$ cat src/rtl/regfile_sb.sv
`default_nettype none
// ============================================================================
// Module   : regfile_sb
// Purpose  : Register file with scoreboard. It has DEPTH-1 writable N-bit
//            registers, where r0 is hard-wired to zero. It has two
//            combinational read ports with write bypass. Per-register busy
//            (pending-producer) bits are kept, and a single branch checkpoint
//            of the busy vector can be saved and restored.
// Ports    : clk, nreset         - clock, asynchronous active-low reset
//            we/waddr/wdata      - writeback port (also clears busy)
//            raddr1/2 -> rdata1/2, rbusy1/2 - combinational read ports
//            claim/claim_addr    - issue marks a destination busy
//            chk_save/chk_restore- snapshot / roll back the busy vector
//            nbusy               - registered popcount of busy bits
// Revision : 1.0 - initial release
// ============================================================================
module regfile_sb #(
    parameter  int N     = 8,
    parameter  int DEPTH = 16,
    localparam int AW    = $clog2(DEPTH)
) (
    input  logic          clk,
    input  logic          nreset,
    input  logic          we,
    input  logic [AW-1:0] waddr,
    input  logic [N-1:0]  wdata,
    input  logic [AW-1:0] raddr1,
    input  logic [AW-1:0] raddr2,
    output logic [N-1:0]  rdata1,
    output logic [N-1:0]  rdata2,
    output logic          rbusy1,
    output logic          rbusy2,
    input  logic          claim,
    input  logic [AW-1:0] claim_addr,
    input  logic          chk_save,
    input  logic          chk_restore,
    output logic [AW:0]   nbusy
);

    // Storage: entry 0 does not exist; bit 0 of busy/snap vectors is kept
    // permanently zero so they can be indexed directly by an address.
    logic [N-1:0]     mem_q  [DEPTH-1:1];
    logic [N-1:0]     mem_d  [DEPTH-1:1];
    logic [DEPTH-1:0] busy_q, busy_d;
    logic [DEPTH-1:0] snap_q, snap_d;
    logic [AW:0]      nbusy_q, nbusy_d;

    logic             wr_en;
    logic [DEPTH-1:0] wr_clr;
    logic [DEPTH-1:0] claim_set;
    logic [DEPTH-1:0] busy_upd;

    // Gating with nreset keeps the bypass from leaking wdata while in reset.
    assign wr_en = we & nreset & (waddr != '0);

    always_comb begin
        wr_clr    = '0;
        claim_set = '0;
        if (wr_en) begin
            wr_clr[waddr] = 1'b1;
        end
        if (claim && (claim_addr != '0)) begin
            claim_set[claim_addr] = 1'b1;
        end

        // Set after clear: a same-cycle claim names a newer producer.
        busy_upd = (busy_q & ~wr_clr) | claim_set;

        // Restore ignores claim and save, but still honours this cycle's write.
        if (chk_restore) begin
            busy_d = snap_q & ~wr_clr;
        end else begin
            busy_d = busy_upd;
        end

        // Writes also clear the snapshot so completed producers stay retired.
        if (chk_save && !chk_restore) begin
            snap_d = busy_upd;
        end else begin
            snap_d = snap_q & ~wr_clr;
        end

        nbusy_d = '0;
        for (int i = 1; i < DEPTH; i++) begin
            nbusy_d = nbusy_d + {{AW{1'b0}}, busy_d[i]};
        end
    end

    always_comb begin
        mem_d = mem_q;
        if (wr_en) begin
            mem_d[waddr] = wdata;
        end
    end

    // Read ports: r0 is zero, then write bypass, then stored value.
    always_comb begin
        rdata1 = '0;
        rdata2 = '0;
        if (raddr1 != '0) begin
            rdata1 = (wr_en && (waddr == raddr1)) ? wdata : mem_q[raddr1];
        end
        if (raddr2 != '0) begin
            rdata2 = (wr_en && (waddr == raddr2)) ? wdata : mem_q[raddr2];
        end
        // busy_q[0] is always 0, so reads of r0 are never busy.
        rbusy1 = busy_q[raddr1] & ~(wr_en && (waddr == raddr1));
        rbusy2 = busy_q[raddr2] & ~(wr_en && (waddr == raddr2));
    end

    always_ff @(posedge clk or negedge nreset) begin
        if (!nreset) begin
            for (int i = 1; i < DEPTH; i++) begin
                mem_q[i] <= '0;
            end
            busy_q  <= '0;
            snap_q  <= '0;
            nbusy_q <= '0;
        end else begin
            mem_q   <= mem_d;
            busy_q  <= busy_d;
            snap_q  <= snap_d;
            nbusy_q <= nbusy_d;
        end
    end

    assign nbusy = nbusy_q;

endmodule
`default_nettype wire

$ cat config.mk
export PLATFORM = asap7
export DESIGN_NAME = regfile_sb
export DESIGN_NICKNAME = d
export VERILOG_FILES = /design/src/rtl/regfile_sb.sv
export SDC_FILE = /design/constraint.sdc
export NUM_CORES = 1
export LEC_CHECK = 0
export ABC_AREA = 1
export BUFFER_PORTS_ARGS = -buffer_cell BUFx2_ASAP7_75t_R
export CAP_MARGIN = 10
export CORE_UTILIZATION = 40
export CORNER = TC
export DETAILED_ROUTE_END_ITERATION = 8
export GPL_TIMING_DRIVEN = 0
export PLACE_DENSITY = 0.64
export SLEW_MARGIN = 20
export SYNTH_ARGS = -nofsm -noshare
export SYNTH_HDL_FRONTEND = slang
export SYNTH_SLANG_ARGS = --single-unit
export TNS_END_PERCENT = 10
$ cat constraint.sdc
# times in ps, capacitances in fF
create_clock -name clk -period 1380 [get_ports clk]
set_input_delay 207 -clock clk [delete_from_list [all_inputs] [get_ports clk]]
set_output_delay 207 -clock clk [all_outputs]
set_load 1 [all_outputs]
==> summary.md, run 1 <==
| Metric | Value |
|---|---|
| HP Start | snap_q[8]$_DFF_PN0_ |
| Post-DP HPWL | between 3000 and 4000 um |
| Post-Route WL | 4670 um |
| Hold buffer count at cts | 0 |
| Cts repair resizes | 0 |
| MaxCap Viol Count | 0 |
| Clk sinks | about 160 |
| Hold path cells | 3 |
| Most common cell on crit path | FAx1 |
| Min-Delay Path Class | reg -> reg |
| ANT nets after route | 0 |
| CP Class | in -> reg |
| Initial DRC count | approximately 250 |
| Worst path cell trace | BUFx6f -> BUFx24 -> NAND2x1 -> INVx1 -> AND3x1 -> BUFx6f -> NAND2x2 -> BUFx3 -> AOI21x1 -> OAI21x1 -> FAx1 -> INVx1 -> FAx1 -> INVx1 -> FAx1 -> INVx1 -> FAx1 -> INVx1 -> FAx1 -> FAx1 -> XOR2x2 |
| Multi-input logic area | approximately 90 um^2 |
| DRC Markers | 0 |
| Netlist cell types | 29 |
| Synth top area cells | DFFASRHQNx1 36%, AOI21x1 15%, OAI21x1 8.2%, NAND2x1 7.7%, AO21x1 6.4% |
| Fmax | ~1.1 GHz |
| TritonCTS Buffers | 17 |
| Part of the power in the clock network | 0.258 |
| Design Area, Final | about 180 um^2 |
| Slowest CP cell | FAx1 |
| Initial Util | 0.404 |
| Arrival @ worst endpoint | between 900 and 1000 ps |
| Reg2Reg Setup Slack | between 800 and 900 ps |
| Antenna Cells | 0 |
| Number of global-route vias before repair | about 11,000 |
| Die ar. | between 400 and 500 um^2 |
| Leak | 126 nW |
| Max-slew violation count | 0 |
| Drt pass-1 iters | 5 |
| RSZ-0062 raised after global routing | no |
| H-tree levels | 4 |
| Synth area leader | DFFASRHQNx1 |
| Sw Ratio | 0.385 |
| Final Hold Vio Count | 0 |
| Die height | between 20 and 25 um |
| IO buf count | 47 |
| Postcts setup bufs | 0 |
| Logic pwr share | 0.390 |
| Largest stage delay, worst path | approximately 59 ps |
| Wl on M2 | 1750 um |
| Num ports | between 50 and 60 |
| First-pass GRT wire length | about 7000 um |
| Maximum fanout along the worst path | 57 |
| FF-to-FF Start | busy_q[8]$_DFF_PN0_ |
| Relative slew slack | 0.535 |
| NetSw | 0.183 mW |
| Row cnt | 74 |
| Area Growth Syn to Fin | 12.6% |
| Mean area per synthesized cell | 0.131 um^2 |
| Final period util | 0.632 |
| Clk buf depth | 2 |
| PnR worst setup slack | slightly above 500 ps |
| Seq/Total Area, Yosys | 0.363 |
| Reg area | 59.1 um^2 |
| Via Count | roughly 13,000 |
| Share of the synthesized area in the top cell type | 0.363 |
| Post-Syn Instances | about 1,200 |
| Gr ovfl total | 0 |
| Status | finished clean |
| Yosys Warn Count | 1 |
| Core Util, Final | 0.455 |
| Clk slew on worst S/H paths | 17 ps |
| Share of layout cells above drive strength 1 | 0.215 |
| FF-to-FF End | nbusy[2]$_DFF_PN0_ |
| Data required, critical path | about 1400 ps |
| CP Launch Type | input port |
| FILL cells | between 2,000 and 2,500 |
| WHS Endpoint | snap_q[8]$_DFF_PN0_ |
| Nature of the critical path endpoint | register |
| PwrDens | ~2600 nW/um^2 |
| Int Pwr | 0.292 mW |
| Placed instance area | roughly 180 um^2 |
| Synth Register Bits | 156 |
| Max IR drop VDD | ~1.3 mV |
| Routed WL per cell | ~2.9 um |
| Pre-CTS setup slack | approximately 430 ps |
| M4 routed WL | about 540 um |
| Final setup fails | 0 |
| Clk root buf | BUFx4 |
| Pin count of the biggest net entering global routing | a little under 60 |
| Placer Congestion | 0.611 |
| Nets | between 1,500 and 2,000 |
| Clock tree from TritonCTS | done |
| Worst-skew pair later-pin latency | 89 ps |
| Die width | about 22 um |
| Worst-Margin Slew | 149 ps |
| Core area | 402 um^2 |
| Clock Skew | ~5.3 ps |
| Reg power frac | 0.352 |
| Minimum clock period after layout | between 800 and 900 ps |
| Vias per inst | 7.89 |
| Depth of the most critical reg-to-reg path | 14 |
| Netlist Area Pre-Place | around 160 um^2 |
| Global-route usage over all layers | 0.117 |
| TNS Setup | 0 ps |
| M3 wire length | between 2000 and 2500 um |
-- sequential cells by signal (all words and copies together) (netlist names) --
name and count:
mem_q 120, nbusy 4, snap_q 16, busy_q 16
-- synth_stat cells --
library cell  count
BUFx12f           2
DFFASRHQNx1     156
AOI21x1         207
TIEHIx1           1
NOR2x2            5
AND2x2           26
AOI22x1           3
AO21x1          119
AOI211x1          3
NAND2x1         143
TIELOx1           1
FAx1             10
INVx3             2
OA22x2            1
BUFx4f            4
NAND3x1           2
OA21x2           95
BUFx6f            6
XOR2x2            2
BUFx3            19
XNOR2x2           8
INVx2             2
AND3x1           14
BUFx2            51
OAI21x1         115
NOR2x1           93
INVx1           138
NAND2x2          15
AND2x4            1
-- layout by cell type, fill, tap and decap left out, types with 2 or more instances in the layout --
cell / synthesis / routed
AND2x2: 26 / 26
AND3x1: 14 / 14
AO21x1: 119 / 119
AOI211x1: 3 / 3
AOI21x1: 207 / 207
AOI22x1: 3 / 3
BUFx10: 0 / 20
BUFx12f: 2 / 2
BUFx2: 51 / 97
BUFx24: 0 / 2
BUFx3: 19 / 19
BUFx4f: 4 / 4
BUFx6f: 6 / 7
DFFASRHQNx1: 156 / 156
FAx1: 10 / 10
INVx1: 138 / 138
INVx2: 2 / 2
INVx3: 2 / 4
INVx4: 0 / 6
NAND2x1: 143 / 143
NAND2x2: 15 / 15
NAND3x1: 2 / 2
NOR2x1: 93 / 93
NOR2x2: 5 / 5
OA21x2: 95 / 95
OAI21x1: 115 / 115
TIEHIx1: 1 / 156
XNOR2x2: 8 / 8
XOR2x2: 2 / 2
-- power groups by stage --
| stage | clock network [mW] | logic (mW) | registers (mW) |
|---|---|---|---|
| floorplan | 0 | 0.156 | 0.167 |
| global placement | 0 | 0.183 | 0.170 |
| detailed placement | 0 | 0.185 | 0.170 |
| CTS | 0.123 | 0.185 | 0.167 |
| global route | 0.127 | 0.195 | 0.169 |
| finish | 0.122 | 0.185 | 0.167 |
-- logic make-up after synthesis --
group / Yosys count / share of synthesized area
AO/OA/AOI/OAI: 543 / 0.361
XOR/XNOR: 10 / 0.00986
adder cells (fa/ha/maj): 10 / 0.0125
buffers and inverters: 224 / 0.0832
flip-flops: 156 / 0.363
other: 2 / 0.000538
AND/OR/NAND/NOR: 299 / 0.169
-- layout make-up --
type                       instances  area share
multi-input combinational        862       0.491
sequential                       156       0.323
buffer                            82      0.0396
tie                              157      0.0375
inverter                         142      0.0344
timing repair buffer              49      0.0239
clock buffer                      22      0.0238
tap                              148      0.0236
clock inverter                     8     0.00366
-- critical path, delay by kind of cell --
kind,cells,cell delay [ps]
AO/OA/AOI/OAI,2,47
XOR/XNOR,1,44
adder cells (fa/ha/maj),6,270
buffers and inverters,9,244
AND/OR/NAND/NOR,3,88
-- layer usage --
layer,GRT usage,share of wire
M4,0.0291,0.12
M3,0.236,0.50
M7,0,0
M5,0.0169,0.014
M2,0.289,0.37
M6,0,0
-- worst max path at each step --
stage	startpoint	end	cells after the start	slack (ps)
finish	nreset	nbusy[2]$_DFF_PN0_	21	508
global route	nreset	nbusy[2]$_DFF_PN0_	21	474
CTS	nreset	nbusy[2]$_DFF_PN0_	21	511
detailed placement	nreset	nbusy[2]$_DFF_PN0_	21	425
global placement	nreset	nbusy[2]$_DFF_PN0_	20	182
floorplan	we	nbusy[2]$_DFF_PN0_	18	615
-- through the flow --
step	power [mW]	instances	hold slack [ps]
floorplan	0.323	1399	69.7
global placement	0.352	1594	70.7
finish	0.475	1626	71.2
detailed placement	0.354	1596	72.0
global route	0.490	1626	74.1
CTS	0.475	1626	71.6
Power figures use the tool's default switching activity.
==> inputs of run 2 (changes only) <==
--- a/config.mk
+++ b/config.mk
@@ -12,7 +12,7 @@
 export CORNER = TC
 export DETAILED_ROUTE_END_ITERATION = 8
 export GPL_TIMING_DRIVEN = 0
-export PLACE_DENSITY = 0.64
+export PLACE_DENSITY = 0.66
 export SLEW_MARGIN = 20
 export SYNTH_ARGS = -nofsm -noshare
 export SYNTH_HDL_FRONTEND = slang
==> constraint.sdc (replaced) <==
# times in ps, capacitances in fF
create_clock -name clk -period 780 [get_ports clk]
set_input_delay 117 -clock clk [delete_from_list [all_inputs] [get_ports clk]]
set_output_delay 117 -clock clk [all_outputs]
set_load 1 [all_outputs]
==> run 2 against run 1 <==
  * Sequential cell count unchanged
  * Register-to-register slack got worse by 590 ps
  * Routed wire length fell by 0.86%
==> summary.md, run 2 (same netlist as run 1, synthesis figures left out) <==
| Metric | Value |
|---|---|
| Min-Delay Path Class | in -> async (was reg -> reg) |
| Minimum clock period after layout | 748 ps |
| Clk root buf | BUFx4 (unchanged) |
| Pin count of the biggest net entering global routing | 64 (was 58) |
| Logic pwr share | 0.392 (was 0.390) |
| PwrDens | 4610 nW/um^2 (was 2590 nW/um^2) |
| Gr ovfl total | 0 (unchanged) |
| Commonest non-fill, non-tap cell in the layout | AOI21x1 (unchanged) |
| Final Power | 0.848 mW (was 0.475 mW) |
| Share of layout cells above drive strength 1 | 0.220 (was 0.215) |
| CP Class | in -> reg (unchanged) |
| Clk buf depth | 2 (unchanged) |
| Part of the power in the clock network | 0.255 (was 0.258) |
| Worst-skew pair later-pin latency | 90 ps (was 89 ps) |
| Post-Route WL | 4630 um (was 4670 um) |
| Leak | 127 nW (was 126 nW) |
| Die ar. | 491 um^2 (unchanged) |
| Row cnt | 74 (unchanged) |
| Max FFs per register | 120 (unchanged) |
| Drt pass-1 iters | 3 (was 5) |
| Number of global-route vias before repair | 11,081 (was 10,833) |
| PnR worst setup slack | 32.4 ps (was 508 ps) |
| Final setup fails | 0 (unchanged) |
| Largest reg by FF count | mem_q (unchanged) |
| Initial Util | 0.404 (unchanged) |
| Relative slew slack | 0.503 (was 0.535) |
| Die width | 22.2 um (unchanged) |
| ANT nets after route | 0 (unchanged) |
| M4 routed WL | 572 um (was 540 um) |
| Max-slew violation count | 0 (unchanged) |
| Core area | 402 um^2 (unchanged) |
| Reg2Reg Setup Slack | 243 ps (was 832 ps) |
| Most frequent cells in the layout | 207 x AOI21x1, 156 x DFFASRHQNx1, 156 x TIEHIx1 (unchanged) |
| Die height | 22.2 um (unchanged) |
| Num ports | 53 (unchanged) |
| Clock tree from TritonCTS | done (unchanged) |
| Status | finished clean (unchanged) |
| DRC Markers | 0 (unchanged) |
| Via Count | 12,631 (was 12,832) |
| Maximum fanout along the worst path | 63 (was 57) |
| Initial DRC count | 237 (was 245) |
| Nature of the critical path endpoint | register (unchanged) |
| Largest regs | mem_q (120), busy_q (16), snap_q (16) (unchanged) |
| Fmax | about 1.3 GHz |
| Final period util | 0.958 |
| First-pass GRT wire length | 6740 um (was 6800 um) |
| Data required, critical path | 845 ps (was 1443 ps) |
| MaxCap Viol Count | 0 (unchanged) |
| Vias per inst | 7.73 (was 7.89) |
| Post-DP HPWL | 3530 um (was 3440 um) |
| NetSw | 0.328 mW (was 0.183 mW) |
| TritonCTS Buffers | 17 (unchanged) |
| Arrival @ worst endpoint | 812 ps (was 935 ps) |
| Nets | 1,514 (was 1,507) |
| Area Growth Syn to Fin | 13.1% (was 12.6%) |
| Antenna Cells | 0 (unchanged) |
| CP Launch Type | input port (unchanged) |
| Pre-CTS setup slack | -67.1 ps (was 425 ps) |
| Clock Skew | 5.16 ps (was 5.27 ps) |
| Int Pwr | 0.520 mW (was 0.292 mW) |
| IO buf count | 47 (unchanged) |
| Clk slew on worst S/H paths | 16 ps (was 17 ps) |
| Reg power frac | 0.352 (about the same) |
| Global-route usage over all layers | 0.116 (was 0.117) |
| Max IR drop VDD | 1.91 mV (was 1.29 mV) |
| H-tree levels | 4 (unchanged) |
| Worst-Margin Slew | 159 ps (was 149 ps) |
| Sw Ratio | 0.386 (was 0.385) |
| Final Hold Vio Count | 0 (unchanged) |
| Clk sinks | 156 (unchanged) |
| Fin cells | 1,634 (was 1,626) |
| Routed WL per cell | 2.83 um (was 2.87 um) |
| M3 wire length | 2370 um (was 2320 um) |
| Post-Place Cells | 1,596 (unchanged) |
| Wl on M2 | 1610 um (was 1750 um) |
| TNS Setup | 0 ps (unchanged) |
| Placer Congestion | 0.644 (was 0.611) |
[run 2: cell type report]
| cell class | instances | area, um^2 |
|---|---|---|
| plain buffers | 82 | 7.26 |
| fillers | 2087 | 218 |
| well taps | 148 | 4.32 |
| flip-flops and latches | 156 | 59.1 |
| repair buffers | 56 | 4.99 |
| tie cells | 157 | 6.87 |
| multi-input cells | 862 | 90.0 |
| clock inverters | 7 | 0.671 |
| clock buffers | 24 | 4.42 |
| inverters | 142 | 6.30 |
[run 2: path summary, 6_finish.rpt]
kind                            cells past startpoint                   end                  from
worst max register to register                     14    nbusy[2]$_DFF_PN0_   busy_q[1]$_DFF_PN0_
worst max-delay path                               20    nbusy[2]$_DFF_PN0_                nreset
max in group asynchronous                           3    nbusy[0]$_DFF_PN0_                nreset
worst min register to register                      3  snap_q[12]$_DFF_PN0_  snap_q[12]$_DFF_PN0_
min in group clk                                    3  busy_q[14]$_DFF_PN0_           chk_restore
worst min-delay path                                1  mem_q[3]$_DFFE_PN0P_                nreset
[run 2: timing repair]
item / CTS / global route
endpoints found under the setup margin: 0 / 3
setup buffers: 0 / 7
hold buffers: 0 / 0
gates resized for setup: 0 / 2
[run 2: per-stage QoR]
step                utilization  hold WS (ps)  instance area (um^2)
floorplan                     -          69.7                   169
detailed placement        0.443          71.8                   178
CTS                       0.455          22.6                   183
global placement          0.440          70.4                   177
global route              0.457          16.4                   184
finish                    0.457          23.8                   184
[run 2: power groups by stage]
stage | clock (mW) | combinational, mW | sequential, mW
3_3_place_gp | 0 | 0.322 | 0.304
4_1_cts | 0.217 | 0.328 | 0.299
6_report | 0.216 | 0.333 | 0.299
3_5_place_dp | 0 | 0.326 | 0.303
2_1_floorplan | 0 | 0.275 | 0.296
5_1_grt | 0.225 | 0.348 | 0.301
[run 2: layer usage]
layer	vias to the layer above	part of all wire	GRT usage
M1	4365	-	-
M2	7241	0.35	0.266
M3	934	0.51	0.243
M4	91	0.12	0.0330
M5	0	0.019	0.0213
M6	0	0	0
M7	-	0	0
[run 2: worst max-delay path, cell delays in order]
cell	delay [ps]
BUFx6f	24
BUFx24	45
NAND2x2	28
INVx1	20
AND2x2	35
NAND2x2	37
BUFx3	45
AOI21x1	16
AOI21x1	23
FAx1	46
INVx1	20
FAx1	45
INVx1	21
FAx1	42
INVx1	18
FAx1	59
INVx1	19
FAx1	37
FAx1	31
XOR2x2	43
==> inputs of run 3 (changes only) <==
--- a/config.mk
+++ b/config.mk
@@ -12,7 +12,6 @@
 export CORNER = TC
 export DETAILED_ROUTE_END_ITERATION = 8
 export GPL_TIMING_DRIVEN = 0
-export PLACE_DENSITY = 0.66
 export SLEW_MARGIN = 20
 export SYNTH_ARGS = -nofsm -noshare
 export SYNTH_HDL_FRONTEND = slang
==> run 3 against run 2 <==
  * Non-clock buffer count rose by 9
  * Count of clock-buffer cells in the layout shrank 4
  * Clock skew up 0.27 ps
  * Sequential cell count unchanged
  * Die area did not move
  * Sequential power down 1%
  * Utilization grew 0.34 points
  * Critical path type unchanged
==> summary.md, run 3 (same netlist as run 1, synthesis figures left out) <==
| Metric | Value |
|---|---|
| Num ports | 53 (unchanged) |
| ANT nets after route | 0 (unchanged) |
| Slowest CP cell | FAx1 (unchanged) |
| Gr ovfl total | 0 (unchanged) |
| Row cnt | 74 (unchanged) |
| Routed WL per cell | 2.86 um (was 2.83 um) |
| H-tree levels | 4 (unchanged) |
| Via Count | 12,439 (was 12,631) |
| Initial DRC count | 211 (was 237) |
| Fmax | 1.34 GHz (about the same) |
| Number of global-route vias before repair | 10,888 (was 11,081) |
| Clk root buf | BUFx4 (unchanged) |
| Die height | 22.2 um (unchanged) |
| PnR worst setup slack | 36.1 ps (was 32.4 ps) |
| Vias per inst | 7.57 (was 7.73) |
| Commonest non-fill, non-tap cell in the layout | AOI21x1 (unchanged) |
| Clock Skew | 5.43 ps (was 5.16 ps) |
| WHS | 19.6 ps (was 23.8 ps) |
| RSZ-0062 raised after global routing | no |
| FILL cells | 2,133 (was 2,087) |
| Relative slew slack | 0.494 (was 0.503) |
| Min-Delay Path Class | in -> async (unchanged) |
| DRC Markers | 0 (unchanged) |
| Arrival @ worst endpoint | 808 ps (was 812 ps) |
| Initial Util | 0.404 (unchanged) |
| Die width | 22.2 um (unchanged) |
| Clk buf depth | 2 (unchanged) |
| Maximum fanout along the worst path | 54 (was 63) |
| Worst-Margin Slew | 162 ps (was 159 ps) |
| CP Launch Type | input port (unchanged) |
| FF-to-FF End | nbusy[2]$_DFF_PN0_ (unchanged) |
| Die ar. | 491 um^2 (unchanged) |
| Depth of the most critical reg-to-reg path | 14 (unchanged) |
| Share of layout cells above drive strength 1 | 0.225 (was 0.220) |
| First-pass GRT wire length | 6780 um (was 6740 um) |
| Antenna Cells | 0 (unchanged) |
| Drt pass-1 iters | 3 (unchanged) |
| Placer Congestion | 0.598 (was 0.644) |
| CP Depth | 20 (unchanged) |
| Data required, critical path | 844 ps (was 845 ps) |
| Most frequent cells in the layout | 207 x AOI21x1, 156 x DFFASRHQNx1, 156 x TIEHIx1 (unchanged) |
| Most common cell on crit path | FAx1 (unchanged) |
| Worst path cell trace | BUFx6f -> BUFx24 -> NAND2x2 -> INVx1 -> AND2x2 -> NAND2x2 -> BUFx3 -> AOI21x1 -> AOI21x1 -> FAx1 -> INVx1 -> FAx1 -> INVx1 -> FAx1 -> INVx1 -> FAx1 -> INVx1 -> FAx1 -> FAx1 -> XOR2x2 (unchanged) |
| Global-route usage over all layers | 0.118 (was 0.116) |
| Minimum clock period after layout | 744 ps (was 748 ps) |
| Nets | 1,523 (was 1,514) |
| Post-Route WL | 4710 um (was 4630 um) |
| Clock tree from TritonCTS | done (unchanged) |
| Clk sinks | 156 (unchanged) |
| FF-to-FF Start | busy_q[8]$_DFF_PN0_ (was busy_q[1]$_DFF_PN0_) |
| Largest reg by FF count | mem_q (unchanged) |
| Max-slew violation count | 0 (unchanged) |
| Clk slew on worst S/H paths | 17 ps (was 16 ps) |
| IO buf count | 47 (unchanged) |
| Post-DP HPWL | 3490 um (was 3530 um) |
| Nature of the critical path endpoint | register (unchanged) |
| Max FFs per register | 120 (unchanged) |
| Hold buffer count at cts | 0 (unchanged) |
| PwrDens | 4590 nW/um^2 (was 4610 nW/um^2) |
| Max IR drop VDD | 2.29 mV (was 1.91 mV) |
| Status | finished clean (unchanged) |
| Final period util | 0.954 (was 0.958) |
| Area Growth Syn to Fin | 13.9% (was 13.1%) |
| Top delay family on crit path | adder cells (unchanged) |
| Largest regs | mem_q (120), busy_q (16), snap_q (16) (unchanged) |
| Pin count of the biggest net entering global routing | 55 (was 64) |
| CP Class | in -> reg (unchanged) |
| Core area | 402 um^2 (unchanged) |
| Leak | 129 nW (was 127 nW) |
| Buffers and inverters on the worst path | 8 (unchanged) |
| Worst-skew pair later-pin latency | 89 ps (was 90 ps) |
| Reg2Reg Setup Slack | 240 ps (was 243 ps) |
| MaxCap Viol Count | 0 (unchanged) |
| Pre-CTS setup slack | -64.3 ps (was -67.1 ps) |
| Final Hold Vio Count | 0 (unchanged) |
| Largest stage delay, worst path | 57 ps (was 59 ps) |
| TritonCTS Buffers | 17 (unchanged) |
| Final setup fails | 0 (unchanged) |
| Final Power | 0.851 mW (was 0.848 mW) |
[run 3: worst register-to-register path, stage by stage, from the launching register on]
cell and delay, ps:
DFFASRHQNx1 65, INVx1 22, AOI21x1 21, OAI21x1 25, FAx1 49, INVx1 19, FAx1 41, INVx1 20
FAx1 42, INVx1 18, FAx1 57, INVx1 19, FAx1 42, FAx1 35, XOR2x2 44
[run 3: report_power, final]
group / internal, mW / switching (mW)
registers: 0.263 / 0.0320
clock network: 0.115 / 0.107
logic: 0.137 / 0.196
total: 0.516 / 0.335
[run 3: layer usage]
layer,track usage,vias up,wire length (um)
M2,0.284,7189,1830
M5,0.0208,0,83
M1,-,4384,-
M7,0,-,0
M3,0.240,788,2340
M4,0.0276,78,460
M6,0,0,0
[run 3: cell type report]
class / instances / area, um^2 / share of cell area
well taps: 148 / 4.32 / 0.0233
repair buffers: 66 / 5.86 / 0.0316
clock buffers: 20 / 3.98 / 0.0215
plain buffers: 81 / 7.20 / 0.0389
inverters: 142 / 6.30 / 0.0340
flip-flops and latches: 156 / 59.1 / 0.319
tie cells: 157 / 6.87 / 0.0371
clock inverters: 12 / 1.66 / 0.00897
multi-input cells: 862 / 90.0 / 0.486
[run 3: stage by stage]
step                      area [um^2]  setup TNS, ps   util  std cells
after floorplan                   169              0      -       1399
after global placement            177          -1288  0.440       1594
after detailed placement          178           -183  0.443       1596
after CTS                         184              0  0.457       1628
after global routing              185              0  0.461       1644
final                             185              0  0.461       1644
[run 3: repair_timing]
action                                  in CTS  in global routing
setup buffers                                0                 17
endpoints found under the setup margin       0                  3
resized for setup                            0                  2
hold endpoints to repair                     0                  0
[run 3: how the worst max path moves through the flow]
stage / slack [ps] / from / endpoint
floorplan: 105 / we / nbusy[2]$_DFF_PN0_
global route: 8 / nreset / nbusy[2]$_DFF_PN0_
global placement: -340 / nreset / nbusy[2]$_DFF_PN0_
CTS: 23 / nreset / nbusy[2]$_DFF_PN0_
finish: 36 / nreset / nbusy[2]$_DFF_PN0_
detailed placement: -64 / nreset / nbusy[2]$_DFF_PN0_
